$ cat src/rtl/bip_control_unit_if.sv
// Bus between the BIP1 control unit and its ROM/datapath side.
// The master modport is the control unit; the slave modport is the ROM/datapath side.
interface bip_control_unit_if #(
  parameter int NB_INSTR   = 16,
  parameter int NB_OPERAND = 11,
  parameter int NB_ADDR    = 11,
  parameter int NB_CYCLES  = 32
);
  logic                  i_start;
  logic [NB_INSTR-1:0]   i_instr;
  logic [NB_ADDR-1:0]    o_pc;
  logic [NB_OPERAND-1:0] o_operand;
  logic [1:0]            o_SelA;
  logic                  o_SelB;
  logic                  o_op;
  logic                  o_WrAcc;
  logic                  o_WrRam;
  logic                  o_RdRam;
  logic                  o_halt;
  logic                  o_illegal;
  logic [NB_CYCLES-1:0]  o_cycles;

  modport master (
    input  i_start, i_instr,
    output o_pc, o_operand, o_SelA, o_SelB, o_op, o_WrAcc, o_WrRam, o_RdRam,
           o_halt, o_illegal, o_cycles
  );

  modport slave (
    output i_start, i_instr,
    input  o_pc, o_operand, o_SelA, o_SelB, o_op, o_WrAcc, o_WrRam, o_RdRam,
           o_halt, o_illegal, o_cycles
  );
endinterface

$ cat src/rtl/bip_control_unit.sv
// BIP1 sequencer/decoder: FETCH -> DECODE -> EXEC instruction cycle, halts on HLT.
// Datapath controls are decoded from IR and are live only in EXEC.
module bip_control_unit #(
  parameter int NB_INSTR   = 16,
  parameter int NB_OPCODE  = 5,
  parameter int NB_OPERAND = 11,
  parameter int NB_ADDR    = 11,
  parameter int NB_CYCLES  = 32
) (
  input  logic               i_clk,
  input  logic               i_rst,
  bip_control_unit_if.master bus
);

  typedef enum logic [2:0] {
    ST_IDLE   = 3'd0,
    ST_FETCH  = 3'd1,
    ST_DECODE = 3'd2,
    ST_EXEC   = 3'd3,
    ST_HALT   = 3'd4
  } state_t;

  localparam logic [NB_OPCODE-1:0] OP_HLT  = 5'b00000;
  localparam logic [NB_OPCODE-1:0] OP_STO  = 5'b00001;
  localparam logic [NB_OPCODE-1:0] OP_LD   = 5'b00010;
  localparam logic [NB_OPCODE-1:0] OP_LDI  = 5'b00011;
  localparam logic [NB_OPCODE-1:0] OP_ADD  = 5'b00100;
  localparam logic [NB_OPCODE-1:0] OP_ADDI = 5'b00101;
  localparam logic [NB_OPCODE-1:0] OP_SUB  = 5'b00110;
  localparam logic [NB_OPCODE-1:0] OP_SUBI = 5'b00111;

  localparam logic [1:0] SELA_RAM = 2'b00;
  localparam logic [1:0] SELA_IMM = 2'b01;
  localparam logic [1:0] SELA_ALU = 2'b10;

  state_t                state_q, state_d;
  logic [NB_ADDR-1:0]    pc_q, pc_d;
  logic [NB_INSTR-1:0]   ir_q, ir_d;
  logic [NB_CYCLES-1:0]  cycles_q, cycles_d;

  logic [NB_OPCODE-1:0]  opcode_s;
  logic                  running_s;
  logic [1:0]            sel_a_s;
  logic                  sel_b_s;
  logic                  op_s;
  logic                  wr_acc_s;
  logic                  wr_ram_s;
  logic                  rd_ram_s;
  logic                  illegal_s;

  assign opcode_s  = ir_q[NB_INSTR-1 -: NB_OPCODE];
  assign running_s = (state_q == ST_FETCH) || (state_q == ST_DECODE) || (state_q == ST_EXEC);

  // State, PC, IR and cycle counter registers with synchronous active-low reset
  always_ff @(posedge i_clk) begin
    if (!i_rst) begin
      state_q  <= ST_IDLE;
      pc_q     <= {NB_ADDR{1'b0}};
      ir_q     <= {NB_INSTR{1'b0}};
      cycles_q <= {NB_CYCLES{1'b0}};
    end else begin
      state_q  <= state_d;
      pc_q     <= pc_d;
      ir_q     <= ir_d;
      cycles_q <= cycles_d;
    end
  end

  // Next-state logic: sequencing, IR capture, PC advance
  always_comb begin
    state_d = state_q;
    pc_d    = pc_q;
    ir_d    = ir_q;
    case (state_q)
      ST_IDLE: begin
        if (bus.i_start) begin
          state_d = ST_FETCH;
        end else begin
          state_d = ST_IDLE;
        end
      end
      ST_FETCH: begin
        state_d = ST_DECODE;
      end
      ST_DECODE: begin
        // Registered ROM presents the word fetched last cycle
        ir_d    = bus.i_instr;
        state_d = ST_EXEC;
      end
      ST_EXEC: begin
        if (opcode_s == OP_HLT) begin
          state_d = ST_HALT;
        end else begin
          pc_d    = pc_q + NB_ADDR'(1);
          state_d = ST_FETCH;
        end
      end
      ST_HALT: begin
        state_d = ST_HALT;
      end
      default: begin
        state_d = ST_IDLE;
      end
    endcase
  end

  // Cycle counter: counts active instruction-cycle clocks, sticks at all-ones
  always_comb begin
    cycles_d = cycles_q;
    if (running_s && (cycles_q != {NB_CYCLES{1'b1}})) begin
      cycles_d = cycles_q + NB_CYCLES'(1);
    end else begin
      cycles_d = cycles_q;
    end
  end

  // Instruction decode; every control stays low outside EXEC
  always_comb begin
    sel_a_s   = SELA_RAM;
    sel_b_s   = 1'b0;
    op_s      = 1'b0;
    wr_acc_s  = 1'b0;
    wr_ram_s  = 1'b0;
    rd_ram_s  = 1'b0;
    illegal_s = 1'b0;
    if (state_q == ST_EXEC) begin
      case (opcode_s)
        OP_HLT: begin
          sel_a_s = SELA_RAM;
        end
        OP_STO: begin
          wr_ram_s = 1'b1;
        end
        OP_LD: begin
          wr_acc_s = 1'b1;
          rd_ram_s = 1'b1;
        end
        OP_LDI: begin
          sel_a_s  = SELA_IMM;
          wr_acc_s = 1'b1;
        end
        OP_ADD: begin
          sel_a_s  = SELA_ALU;
          wr_acc_s = 1'b1;
          rd_ram_s = 1'b1;
        end
        OP_ADDI: begin
          sel_a_s  = SELA_ALU;
          sel_b_s  = 1'b1;
          wr_acc_s = 1'b1;
        end
        OP_SUB: begin
          sel_a_s  = SELA_ALU;
          op_s     = 1'b1;
          wr_acc_s = 1'b1;
          rd_ram_s = 1'b1;
        end
        OP_SUBI: begin
          sel_a_s  = SELA_ALU;
          sel_b_s  = 1'b1;
          op_s     = 1'b1;
          wr_acc_s = 1'b1;
        end
        default: begin
          // Undefined opcode executes as a NOP but is flagged
          illegal_s = 1'b1;
        end
      endcase
    end else begin
      illegal_s = 1'b0;
    end
  end

  assign bus.o_pc      = pc_q;
  assign bus.o_operand = ir_q[NB_OPERAND-1:0];
  assign bus.o_SelA    = sel_a_s;
  assign bus.o_SelB    = sel_b_s;
  assign bus.o_op      = op_s;
  assign bus.o_WrAcc   = wr_acc_s;
  assign bus.o_WrRam   = wr_ram_s;
  assign bus.o_RdRam   = rd_ram_s;
  assign bus.o_halt    = (state_q == ST_HALT);
  assign bus.o_illegal = illegal_s;
  assign bus.o_cycles  = cycles_q;

endmodule

$ cat src/flat_wrapper.sv
// flat-port wrapper written by rule: the top's interface ports become plain ports
module bip_control_unit_flat 
#(
  parameter int NB_INSTR   = 16,
  parameter int NB_OPCODE  = 5,
  parameter int NB_OPERAND = 11,
  parameter int NB_ADDR    = 11,
  parameter int NB_CYCLES  = 32
)
  (i_clk, i_rst, bus_i_start, bus_i_instr, bus_o_pc, bus_o_operand, bus_o_SelA, bus_o_SelB, bus_o_op, bus_o_WrAcc, bus_o_WrRam, bus_o_RdRam, bus_o_halt, bus_o_illegal, bus_o_cycles);
  bip_control_unit_if #(.NB_INSTR(NB_INSTR), .NB_OPERAND(NB_OPERAND), .NB_ADDR(NB_ADDR), .NB_CYCLES(NB_CYCLES)) bus_i ();
  input  logic i_clk;
  input  logic i_rst;
  input wire logic [$bits(bus_i.i_start)-1:0] bus_i_start;
  input wire logic [$bits(bus_i.i_instr)-1:0] bus_i_instr;
  output wire logic [$bits(bus_i.o_pc)-1:0] bus_o_pc;
  output wire logic [$bits(bus_i.o_operand)-1:0] bus_o_operand;
  output wire logic [$bits(bus_i.o_SelA)-1:0] bus_o_SelA;
  output wire logic [$bits(bus_i.o_SelB)-1:0] bus_o_SelB;
  output wire logic [$bits(bus_i.o_op)-1:0] bus_o_op;
  output wire logic [$bits(bus_i.o_WrAcc)-1:0] bus_o_WrAcc;
  output wire logic [$bits(bus_i.o_WrRam)-1:0] bus_o_WrRam;
  output wire logic [$bits(bus_i.o_RdRam)-1:0] bus_o_RdRam;
  output wire logic [$bits(bus_i.o_halt)-1:0] bus_o_halt;
  output wire logic [$bits(bus_i.o_illegal)-1:0] bus_o_illegal;
  output wire logic [$bits(bus_i.o_cycles)-1:0] bus_o_cycles;
  assign bus_i.i_start = bus_i_start;
  assign bus_i.i_instr = bus_i_instr;
  assign bus_o_pc = bus_i.o_pc;
  assign bus_o_operand = bus_i.o_operand;
  assign bus_o_SelA = bus_i.o_SelA;
  assign bus_o_SelB = bus_i.o_SelB;
  assign bus_o_op = bus_i.o_op;
  assign bus_o_WrAcc = bus_i.o_WrAcc;
  assign bus_o_WrRam = bus_i.o_WrRam;
  assign bus_o_RdRam = bus_i.o_RdRam;
  assign bus_o_halt = bus_i.o_halt;
  assign bus_o_illegal = bus_i.o_illegal;
  assign bus_o_cycles = bus_i.o_cycles;
  bip_control_unit #(.NB_INSTR(NB_INSTR), .NB_OPCODE(NB_OPCODE), .NB_OPERAND(NB_OPERAND), .NB_ADDR(NB_ADDR), .NB_CYCLES(NB_CYCLES)) u_core (.i_clk(i_clk), .i_rst(i_rst), .bus(bus_i));
endmodule
$ cat config.mk
export PLATFORM = ihp-sg13g2
export DESIGN_NAME = bip_control_unit_flat
export DESIGN_NICKNAME = d
export VERILOG_FILES = /design/src/rtl/bip_control_unit_if.sv /design/src/rtl/bip_control_unit.sv /design/src/flat_wrapper.sv
export SDC_FILE = /design/constraint.sdc
export NUM_CORES = 1
export LEC_CHECK = 0
export BUFFER_PORTS_ARGS = -buffer_cell sg13g2_buf_2
export CORE_UTILIZATION = 25
export CTS_BUF_LIST = sg13g2_buf_4 sg13g2_buf_8
export DETAILED_ROUTE_END_ITERATION = 12
export HOLD_SLACK_MARGIN = 0.06
export RECOVER_POWER = 50
export SYNTH_ARGS = -nofsm -noshare
export SYNTH_HDL_FRONTEND = slang
export SYNTH_SLANG_ARGS = --single-unit
export TNS_END_PERCENT = 1
$ cat constraint.sdc
create_clock -name i_clk -period 1.3 [get_ports i_clk]
set_input_delay 0 -clock i_clk [delete_from_list [all_inputs] [get_ports i_clk]]
set_output_delay 0 -clock i_clk [all_outputs]
set_load 0.02 [all_outputs]
==> impl_metrics.ini, run 1 <==
[status]
status = complete, but fails checks
violations = max-fanout violations

[finish]
layout.nets = 611
final_area_um2 = 8145
syn_to_final_growth_pct = 33.36
drive_gt1_share_pct = 15.20
antenna_cells = 0
fin_util_pct = 34.53
n_fill_cell = 1577
final_cells = 592

[global_routing]
grt_overflow = 0
antenna_found_initial = 0
grt_max_degree = 17
grt_pass1_wl_mm = 20.58
groute.usage.overall_pct = 4.966
grt_pass1_vias = 3258

[pwr]
power_mw = 4.498
power_density_nw_per_um2 = 552.2
ir_drop_uv = 7653
switching_share_pct = 16.40
leakagePower_nw = 993.5
power.switching_uw = 737.8
clockPowerShare_pct = 33.1
seqPwrFrac_pct = 59.6
combinationalPowerShare_pct = 7.3
internal_power_mw = 3.759

[die]
die_h_um = 191.3
die-area_um2 = 36600
std_cell_rows = 40
ioPinCount = 82
n_tap_cell = 0
start_util_pct = 25.89
die_x_um = 191.3
coreArea_um2 = 23590

[setup_path]
worst_setup_path_start_kind = flip-flop
worstPathArrival_ps = 1360
timing.rr.end = u_core.bus.o_cycles[29]
path_max_fanout = 8
worstSetupEndpointType = flip-flop
r2r_cells = 6
required_ps = 1410
critical_path_class = reg2reg
timing.rr.start = u_core.bus.o_cycles[7]
ff2ff_setup_slack_ps = 50

[timing]
maxSlewViolCount = 0
drv_fanout = 1
period_share_pct = 96.39
tns_ps = 0
rsz0062_at_grt = yes
whs_ps = 86.27
worst_slew_margin_rel_pct = 90.80
worst_slack_ps = 46.97
worst_pin_slew_ps = 230.8
finalHoldViolCount = 0
setup_viol = 0
fin_crit_ps = 1253
fmax_mhz = 798.1
clock_skew_ps = 4.538

[yosys]
synthCells = 381
ys_ff_latch = 62
synth.distinct_cells = 34
syn_area_um2 = 6107
avgSynthCellArea_um2 = 16.03
ys_warn_count = 1
ys_seq_area_share_pct = 49.73

[routing]
drt-metal2-wl_mm = 6.623
wl_per_cell_um = 21.95
wl_metal3_mm = 6.090
wirelength_mm = 12.99
wl_metal4_um = 270
first_iter_violations = 76
drt_pass1_iterations = 4
drc = 0
ant_nets = 0
vias = 3127
viasPerCell = 5.282

[hold_path]
hold_end = u_core.bus.o_cycles[12]
hp-start = i_rst
whs_path_depth = 3
min_path_type = in2reg

[place]
place_inst = 554
pre_cts_slack_ps = 15.46
hpwl_mm = 10.30
placed_cell_area_um2 = 7461
portBuffers = 81
routabilityCongestion = 0.4991

[clock_tree]
root_buffer = buf_8
cts_tree = built
ctsLongestPathBuffers = 2
cts-htree-levels = 4
clk_pin_slew_worst_paths_ps = 30
cts_made_buffers = 17
clock_latency_ps = 230
cts_sinks = 62

[job]
drv_cap = 0
-- power groups by stage --
stage | Sequential (mW) | Clock (mW) | Combinational (mW)
finish | 2.68 | 1.49 | 0.329
global route | 2.68 | 1.62 | 0.370
CTS | 2.68 | 1.55 | 0.333
detailed placement | 2.70 | 0 | 0.298
global placement | 2.70 | 0 | 0.292
floorplan | 2.71 | 0 | 0.189
-- repair_timing --
action,4_1_cts,5_1_grt
pin swaps,0,4
setup endpoints to repair,1,34
endpoints found under the hold margin,17,0
resized for setup,1,15
setup buffers,0,2
hold buffers,17,0
-- final cells by class --
class / instances / area [um^2] / area share [%]
Clock buffer: 17 / 401.0 / 4.923
Inverter: 22 / 119.8 / 1.470
Sequential cell: 62 / 3037 / 37.29
Multi-Input combinational cell: 269 / 2720 / 33.39
Timing Repair Buffer: 158 / 1406 / 17.26
Clock inverter: 2 / 10.89 / 0.1337
Tie cell: 62 / 450.0 / 5.525
-- how the worst max path moves through the flow --
stage / from / end / slack, ps / cells past startpoint
2_1_floorplan: u_core.bus.o_cycles[9] / u_core.bus.o_cycles[30] / 10 / 7
4_1_cts: u_core.bus.o_cycles[3] / u_core.bus.o_cycles[6] / 7 / 7
6_report: u_core.bus.o_cycles[7] / u_core.bus.o_cycles[29] / 50 / 6
3_3_place_gp: u_core.bus.o_cycles[3] / u_core.bus.o_cycles[6] / 6 / 7
5_1_grt: u_core.bus.o_cycles[2] / u_core.bus.o_cycles[12] / -40 / 7
3_5_place_dp: u_core.bus.o_cycles[3] / u_core.bus.o_cycles[6] / 20 / 7
-- logic make-up (layout without fill, tap and decap cells) --
kind of cell	count (synthesis)	count (layout)	share of synthesized area (%)
other	1	62	0.1188
AOI/OAI and AO/OA	51	51	7.783
and+or+nand+nor	195	195	29.86
DFF	62	62	49.73
muxes	14	14	4.159
buffers and inverters	49	199	6.209
xor gates and xnor gates	9	9	2.139
-- flip-flops by register name, indices dropped and copies added, names as in the netlist --
register / cells
u_core.bus.o_cycles: 32
u_core.bus.o_pc: 11
u_core.ir_q: 16
u_core.state_q: 3
-- layer usage --
layer	up-vias	global-route usage, %	part of all wire, %
Metal1	1705	-	-
Metal2	1365	11.66	51
Metal3	55	8.500	47
Metal4	2	0	2.1
Metal5	-	0	0.062
-- cell usage after synthesis (all sizes together) --
cell     n  share of area [%]
dfrbpq  62                 50
nor2    47                5.6
a21oi   35                5.3
nand2   31                3.7
buf     27                4.2
inv     22                2.0
nor3    21                3.6
and2    15                2.2
mux2    14                4.2
nand2b  14                2.1
o21ai   14                2.1
nand3   13                1.9
nand4   13                2.3
nor2b   10                1.5
nor4    10                2.5
or3      8                1.7
and3     6                1.2
xor2     5                1.2
xnor2    4               0.95
nand3b   3               0.62
or2      2               0.33
a221oi   1               0.24
a22oi    1               0.18
and4     1               0.24
or4      1               0.24
tiehi    1               0.12
-- placed cells by master, fill, tap and decap left out, types with 6 or more instances in the layout --
master,synthesis,routed
buf_1,22,89
nand3_1,13,13
tiehi,1,62
mux2_1,14,14
or3_1,6,6
nor3_2,4,7
nor3_1,17,14
inv_1,22,24
buf_2,0,50
o21ai_1,14,14
dlygate4sd3_1,0,17
buf_8,3,17
nand2_1,30,28
and2_1,15,15
nand4_1,13,13
nor2b_1,10,8
nand2b_1,14,14
a21oi_1,34,34
nor2_1,47,47
dfrbpq_1,62,62
nor4_1,6,6
-- critical path, stage by stage, from the launching register on --
cell      delay (ps)
dfrbpq_1         210
and3_1           150
and2_1           140
nand3_1          130
buf_4            130
nor4_1           170
mux2_1           200
(Power assumes the default switching activity.)
==> run 2: changes to the inputs <==
--- a/config.mk
+++ b/config.mk
@@ -10,6 +10,7 @@
 export CTS_BUF_LIST = sg13g2_buf_4 sg13g2_buf_8
 export DETAILED_ROUTE_END_ITERATION = 12
 export HOLD_SLACK_MARGIN = 0.06
+export PLACE_DENSITY = 0.42
 export RECOVER_POWER = 50
 export SYNTH_ARGS = -nofsm -noshare
 export SYNTH_HDL_FRONTEND = slang
==> impl_metrics.ini, run 2 (synthesis results as in run 1) <==
[finish]
final_cells = 595
seq_area_um2 = 3037
drive_gt1_share_pct = 13.95
largest_register_ffs = 32
antenna_cells = 0
fin_util_pct = 34.80
final_cell_mix = buf_1, dfrbpq_1, tiehi
layout.nets = 614
n_fill_cell = 1596
multiInputGateArea_um2 = 2740
layout_commonest_cell = buf_1
syn_to_final_growth_pct = 34.40

[status]
status = complete, but fails checks
violations = max-fanout violations

[setup_path]
worst_setup_path_start_kind = flip-flop
ff2ff_setup_slack_ps = 5
path_max_fanout = 8
timing.rr.end = u_core.bus.o_cycles[9]
cp-endpoint = u_core.bus.o_cycles[9]
r2r_cells = 7
timing.rr.start = u_core.bus.o_cycles[3]
worstPathArrival_ps = 1390
worstSetupEndpointType = flip-flop
crit_path_start = u_core.bus.o_cycles[3]
required_ps = 1390
critical_path_class = reg2reg

[pwr]
leakagePower_nw = 985.1
power.switching_uw = 746.6
clockPowerShare_pct = 33.4
power_density_nw_per_um2 = 548.5
ir_drop_uv = 3109
switching_share_pct = 16.58
seqPwrFrac_pct = 59.6
combinationalPowerShare_pct = 7.1
internal_power_mw = 3.755

[timing]
tns_ps = 0
fin_crit_ps = 1295
worst_pin_slew_ps = 251.6
worst_slew_margin_rel_pct = 89.97
rsz0062_at_grt = yes
maxSlewViolCount = 0
whs_ps = 124.1
period_share_pct = 99.60
finalHoldViolCount = 0
clock_skew_ps = 3.737
drv_fanout = 1
fmax_mhz = 772.4
setup_viol = 0

[routing]
first_iter_violations = 68
wirelength_mm = 13.24
viasPerCell = 5.104
drc = 0
drt_pass1_iterations = 4
wl_metal4_um = 29
wl_metal3_mm = 6.270
wl_per_cell_um = 22.25
drt-metal2-wl_mm = 6.937
vias = 3037
ant_nets = 0

[global_routing]
grt_pass1_wl_mm = 20.62
grt_max_degree = 17
grt_pass1_vias = 3267
grt_overflow = 0
antenna_found_initial = 0
groute.usage.overall_pct = 5.049

[die]
n_tap_cell = 0
ioPinCount = 82
die-area_um2 = 36600
coreArea_um2 = 23590
die_h_um = 191.3
die_x_um = 191.3
start_util_pct = 25.89
std_cell_rows = 40

[place]
portBuffers = 81
routabilityCongestion = 0.4853
place_inst = 559
hpwl_mm = 10.25

[clock_tree]
cts_sinks = 62
root_buffer = buf_8
clk_pin_slew_worst_paths_ps = 30
cts_tree = built
clock_latency_ps = 230
cts_made_buffers = 17
cts-htree-levels = 4
ctsLongestPathBuffers = 2

[hold_path]
min_path_type = in2reg
hp-start = i_rst

[job]
drv_cap = 0
-- run 2: power by group through the flow --
stage	registers [mW]	clock network, mW	logic, mW
final	2.68	1.50	0.318
after global routing	2.69	1.66	0.362
after CTS	2.68	1.57	0.327
after detailed placement	2.71	0	0.295
after global placement	2.70	0	0.294
after floorplan	2.71	0	0.189
-- run 2: layer usage --
metal | track usage, % | share of wire [%]
Metal3 | 8.813 | 47
Metal4 | 0 | 0.22
Metal5 | 0 | 0
Metal2 | 11.63 | 52
-- run 2: area by class of cell --
class	instances	area share, %
clock buffers	17	4.885
clock inverters	2	0.1326
inverters	22	1.459
multi-input cells	269	33.38
flip-flops and latches	62	37.00
tie cells	62	5.482
repair buffers	161	17.66
-- run 2: per-stage QoR --
stage | setup slack, ps | total power, mW | area (um^2)
after floorplan | 10.00 | 2.900 | 6550
after global placement | 45.78 | 2.999 | 7515
after detailed placement | 9.560 | 3.000 | 7515
after CTS | 3.124 | 4.576 | 8205
after global routing | -95.25 | 4.705 | 8208
final | 5.254 | 4.502 | 8208
-- run 2: repair_timing --
item                                    in CTS  in global routing
setup buffers                                0                  0
hold buffers                                17                  0
hold endpoints to repair                    17                  0
gates resized for setup                      0                 19
endpoints found under the setup margin       0                 34
-- run 2: worst min-delay path by stage --
stage                                  end  slack [ps]  cells past startpoint
floorplan                   u_core.ir_q[0]         110                      2
global placement            u_core.ir_q[7]         170                      3
detailed placement          u_core.ir_q[1]         170                      3
CTS                 u_core.bus.o_cycles[5]         130                      4
global route        u_core.bus.o_cycles[1]         140                      3
finish              u_core.bus.o_cycles[5]         120                      4
-- run 2: worst max-delay path, cell delays in order (launching register included) --
cell and delay [ps]:
dfrbpq_1 190, nand2_1 90, nor4_2 200, buf_1 150, nand2_2 140, buf_1 120
or3_2 180, a21oi_1 90
==> run 3: changes to the inputs <==
--- a/config.mk
+++ b/config.mk
@@ -5,6 +5,7 @@
 export SDC_FILE = /design/constraint.sdc
 export NUM_CORES = 1
 export LEC_CHECK = 0
+export ABC_AREA = 1
 export BUFFER_PORTS_ARGS = -buffer_cell sg13g2_buf_2
 export CORE_UTILIZATION = 25
 export CTS_BUF_LIST = sg13g2_buf_4 sg13g2_buf_8
@@ -12,6 +13,7 @@
 export HOLD_SLACK_MARGIN = 0.06
 export PLACE_DENSITY = 0.42
 export RECOVER_POWER = 50
+export REMOVE_ABC_BUFFERS = 1
 export SYNTH_ARGS = -nofsm -noshare
 export SYNTH_HDL_FRONTEND = slang
 export SYNTH_SLANG_ARGS = --single-unit
==> impl_metrics.ini, run 3 <==
[status]
status = complete, but fails checks
violations = max-fanout violations, negative setup slack

[clock_tree]
cts_sinks = 62
ctsLongestPathBuffers = 2
clock_latency_ps = 230
cts-htree-levels = 4
root_buffer = buf_8
cts_made_buffers = 17
clk_pin_slew_worst_paths_ps = 30
cts_tree = built
post-cts-setup-buffers = 0

[routing]
ant_nets = 0
vias = 2996
drt-metal2-wl_mm = 5.935
highest_layer = Metal4
viasPerCell = 4.817
first_iter_violations = 121
drc = 0
wl_per_cell_um = 19.63
wl_metal4_um = 23
wirelength_mm = 12.21
drt_pass1_iterations = 4
wl_metal3_mm = 6.253

[setup_path]
crit_path_start = u_core.bus.o_cycles[1]
worstPathArrival_ps = 1540
cp-endpoint = u_core.bus.o_cycles[1]
worstSetupEndpointType = flip-flop
timing.rr.end = u_core.bus.o_cycles[1]
timing.rr.start = u_core.bus.o_cycles[1]
critical_path_class = reg2reg
path_max_fanout = 6
required_ps = 1400
ff2ff_setup_slack_ps = -150
r2r_cells = 11
worst_setup_path_start_kind = flip-flop

[place]
place_inst = 585
portBuffers = 81
pre_cts_slack_ps = -172.8
hpwl_mm = 9.896
routabilityCongestion = 0.4837
placed_cell_area_um2 = 7299

[pwr]
seqPwrFrac_pct = 58.3
power_density_nw_per_um2 = 576.6
internal_power_mw = 3.802
power_mw = 4.623
switching_share_pct = 17.73
leakagePower_nw = 912.9
ir_drop_uv = 12720
combinationalPowerShare_pct = 9.1
power.switching_uw = 819.8
clockPowerShare_pct = 32.6

[timing]
clock_skew_ps = 3.466
period_share_pct = 111.4
tns_ps = -3607
worst_slew_margin_rel_pct = 91.45
rsz0062_at_grt = yes
worst_slack_ps = -147.7
finalHoldViolCount = 0
maxSlewViolCount = 0
drv_fanout = 1
fin_crit_ps = 1448
worst_pin_slew_ps = 214.5
fmax_mhz = 690.8
whs_ps = 282.4
setup_viol = 32

[global_routing]
groute.usage.overall_pct = 5.009
grt_overflow = 0
grt_pass1_vias = 3259
antenna_found_initial = 0
grt_pass1_wl_mm = 19.56
grt_max_degree = 17

[die]
die_x_um = 186.7
die_h_um = 186.7
n_tap_cell = 0
start_util_pct = 25.80
std_cell_rows = 39
die-area_um2 = 34840
coreArea_um2 = 22290
ioPinCount = 82

[finish]
layout_commonest_cell = buf_1
multiInputGateArea_um2 = 2255
largest_register_ffs = 32
layout.nets = 641
final_area_um2 = 8018
drive_gt1_share_pct = 14.31
n_fill_cell = 1521
antenna_cells = 0
final_cell_mix = buf_1, tiehi, nand2_1, dfrbpq_1, inv_1
syn_to_final_growth_pct = 39.44
fin_util_pct = 35.97
final_cells = 622
seq_area_um2 = 3043

[hold_path]
min_path_type = reg2reg
whs_path_depth = 2

[yosys]
ys_warn_count = 1
synth_xor_area_share_pct = 1.767
synth_mux_area_share_pct = 0
synthSimpleGateAreaFrac_pct = 24.77
synth.largest_area_cell = dfrbpq_1
synth_flop_cell = dfrbpq_1
syn_area_um2 = 5750
synth_common_cells = nand2_1, dfrbpq_1, inv_1
synthCells = 389
synth_most_common_cell = nand2_1
ys_ff_latch = 62
synth_comb_area_leader = simple AND/OR/NAND/NOR gates
synth_area_leaders = dfrbpq_1, nand2_1, a21oi_1
avgSynthCellArea_um2 = 14.78
synth_top_area_share_pct = 52.82
ys_seq_area_share_pct = 52.82
synth_compound_area_share_pct = 11.23
synth.distinct_cells = 26

[job]
drv_cap = 0
run 3: cell type report:
cell class / count / share of cell area [%]
Clock buffer: 17 / 5.001
Clock inverter: 2 / 0.1358
Inverter: 49 / 3.327
Multi-Input combinational cell: 252 / 28.13
Sequential cell: 62 / 37.95
Tie cell: 62 / 5.612
Timing Repair Buffer: 178 / 19.85
run 3: what timing repair did:
action,in CTS,in global routing
endpoints found under the setup margin,33,38
hold buffers,18,0
pin swaps,2,1
endpoints found under the hold margin,17,0
resized for setup,5,17
run 3: logic make-up after synthesis:
logic type             Yosys count
other                            1
flip-flops                      62
XOR/XNOR                         7
AO/OA/AOI/OAI                   71
buffers and inverters           74
AND/OR/NAND/NOR                174
run 3: critical path, cell delays in order, from the launching register on:
cell and delay (ps):
dfrbpq_2 190, nand2_2 60, nor2_2 70, nand4_1 130, nor3_2 160, nand4_1 190
nor3_2 130, inv_1 60, nand2_2 90, buf_2 100, nor2_1 40, nor3_1 100
run 3: worst min-delay path by stage:
stage / slack, ps / end / from
finish: 280 / u_core.ir_q[1] / u_core.ir_q[1]
global route: 300 / u_core.ir_q[7] / u_core.ir_q[7]
CTS: 290 / u_core.ir_q[2] / u_core.ir_q[2]
detailed placement: 210 / u_core.ir_q[2] / bus_i_instr[2]
global placement: 210 / u_core.ir_q[6] / bus_i_instr[6]
floorplan: 90 / u_core.bus.o_cycles[13] / i_rst
run 3: routing by layer:
metal   global-route usage [%]  vias up
Metal5                       0        -
Metal3                   9.335        7
Metal1                       -     1700
Metal2                   10.79     1289
Metal4                       0        0
run 3: power by group through the flow:
stage | clock network, mW | logic [mW] | registers [mW]
final | 1.51 | 0.423 | 2.69
after global routing | 1.65 | 0.476 | 2.70
after CTS | 1.57 | 0.428 | 2.69
after detailed placement | 0 | 0.393 | 2.71
after global placement | 0 | 0.393 | 2.71
after floorplan | 0 | 0.150 | 2.74
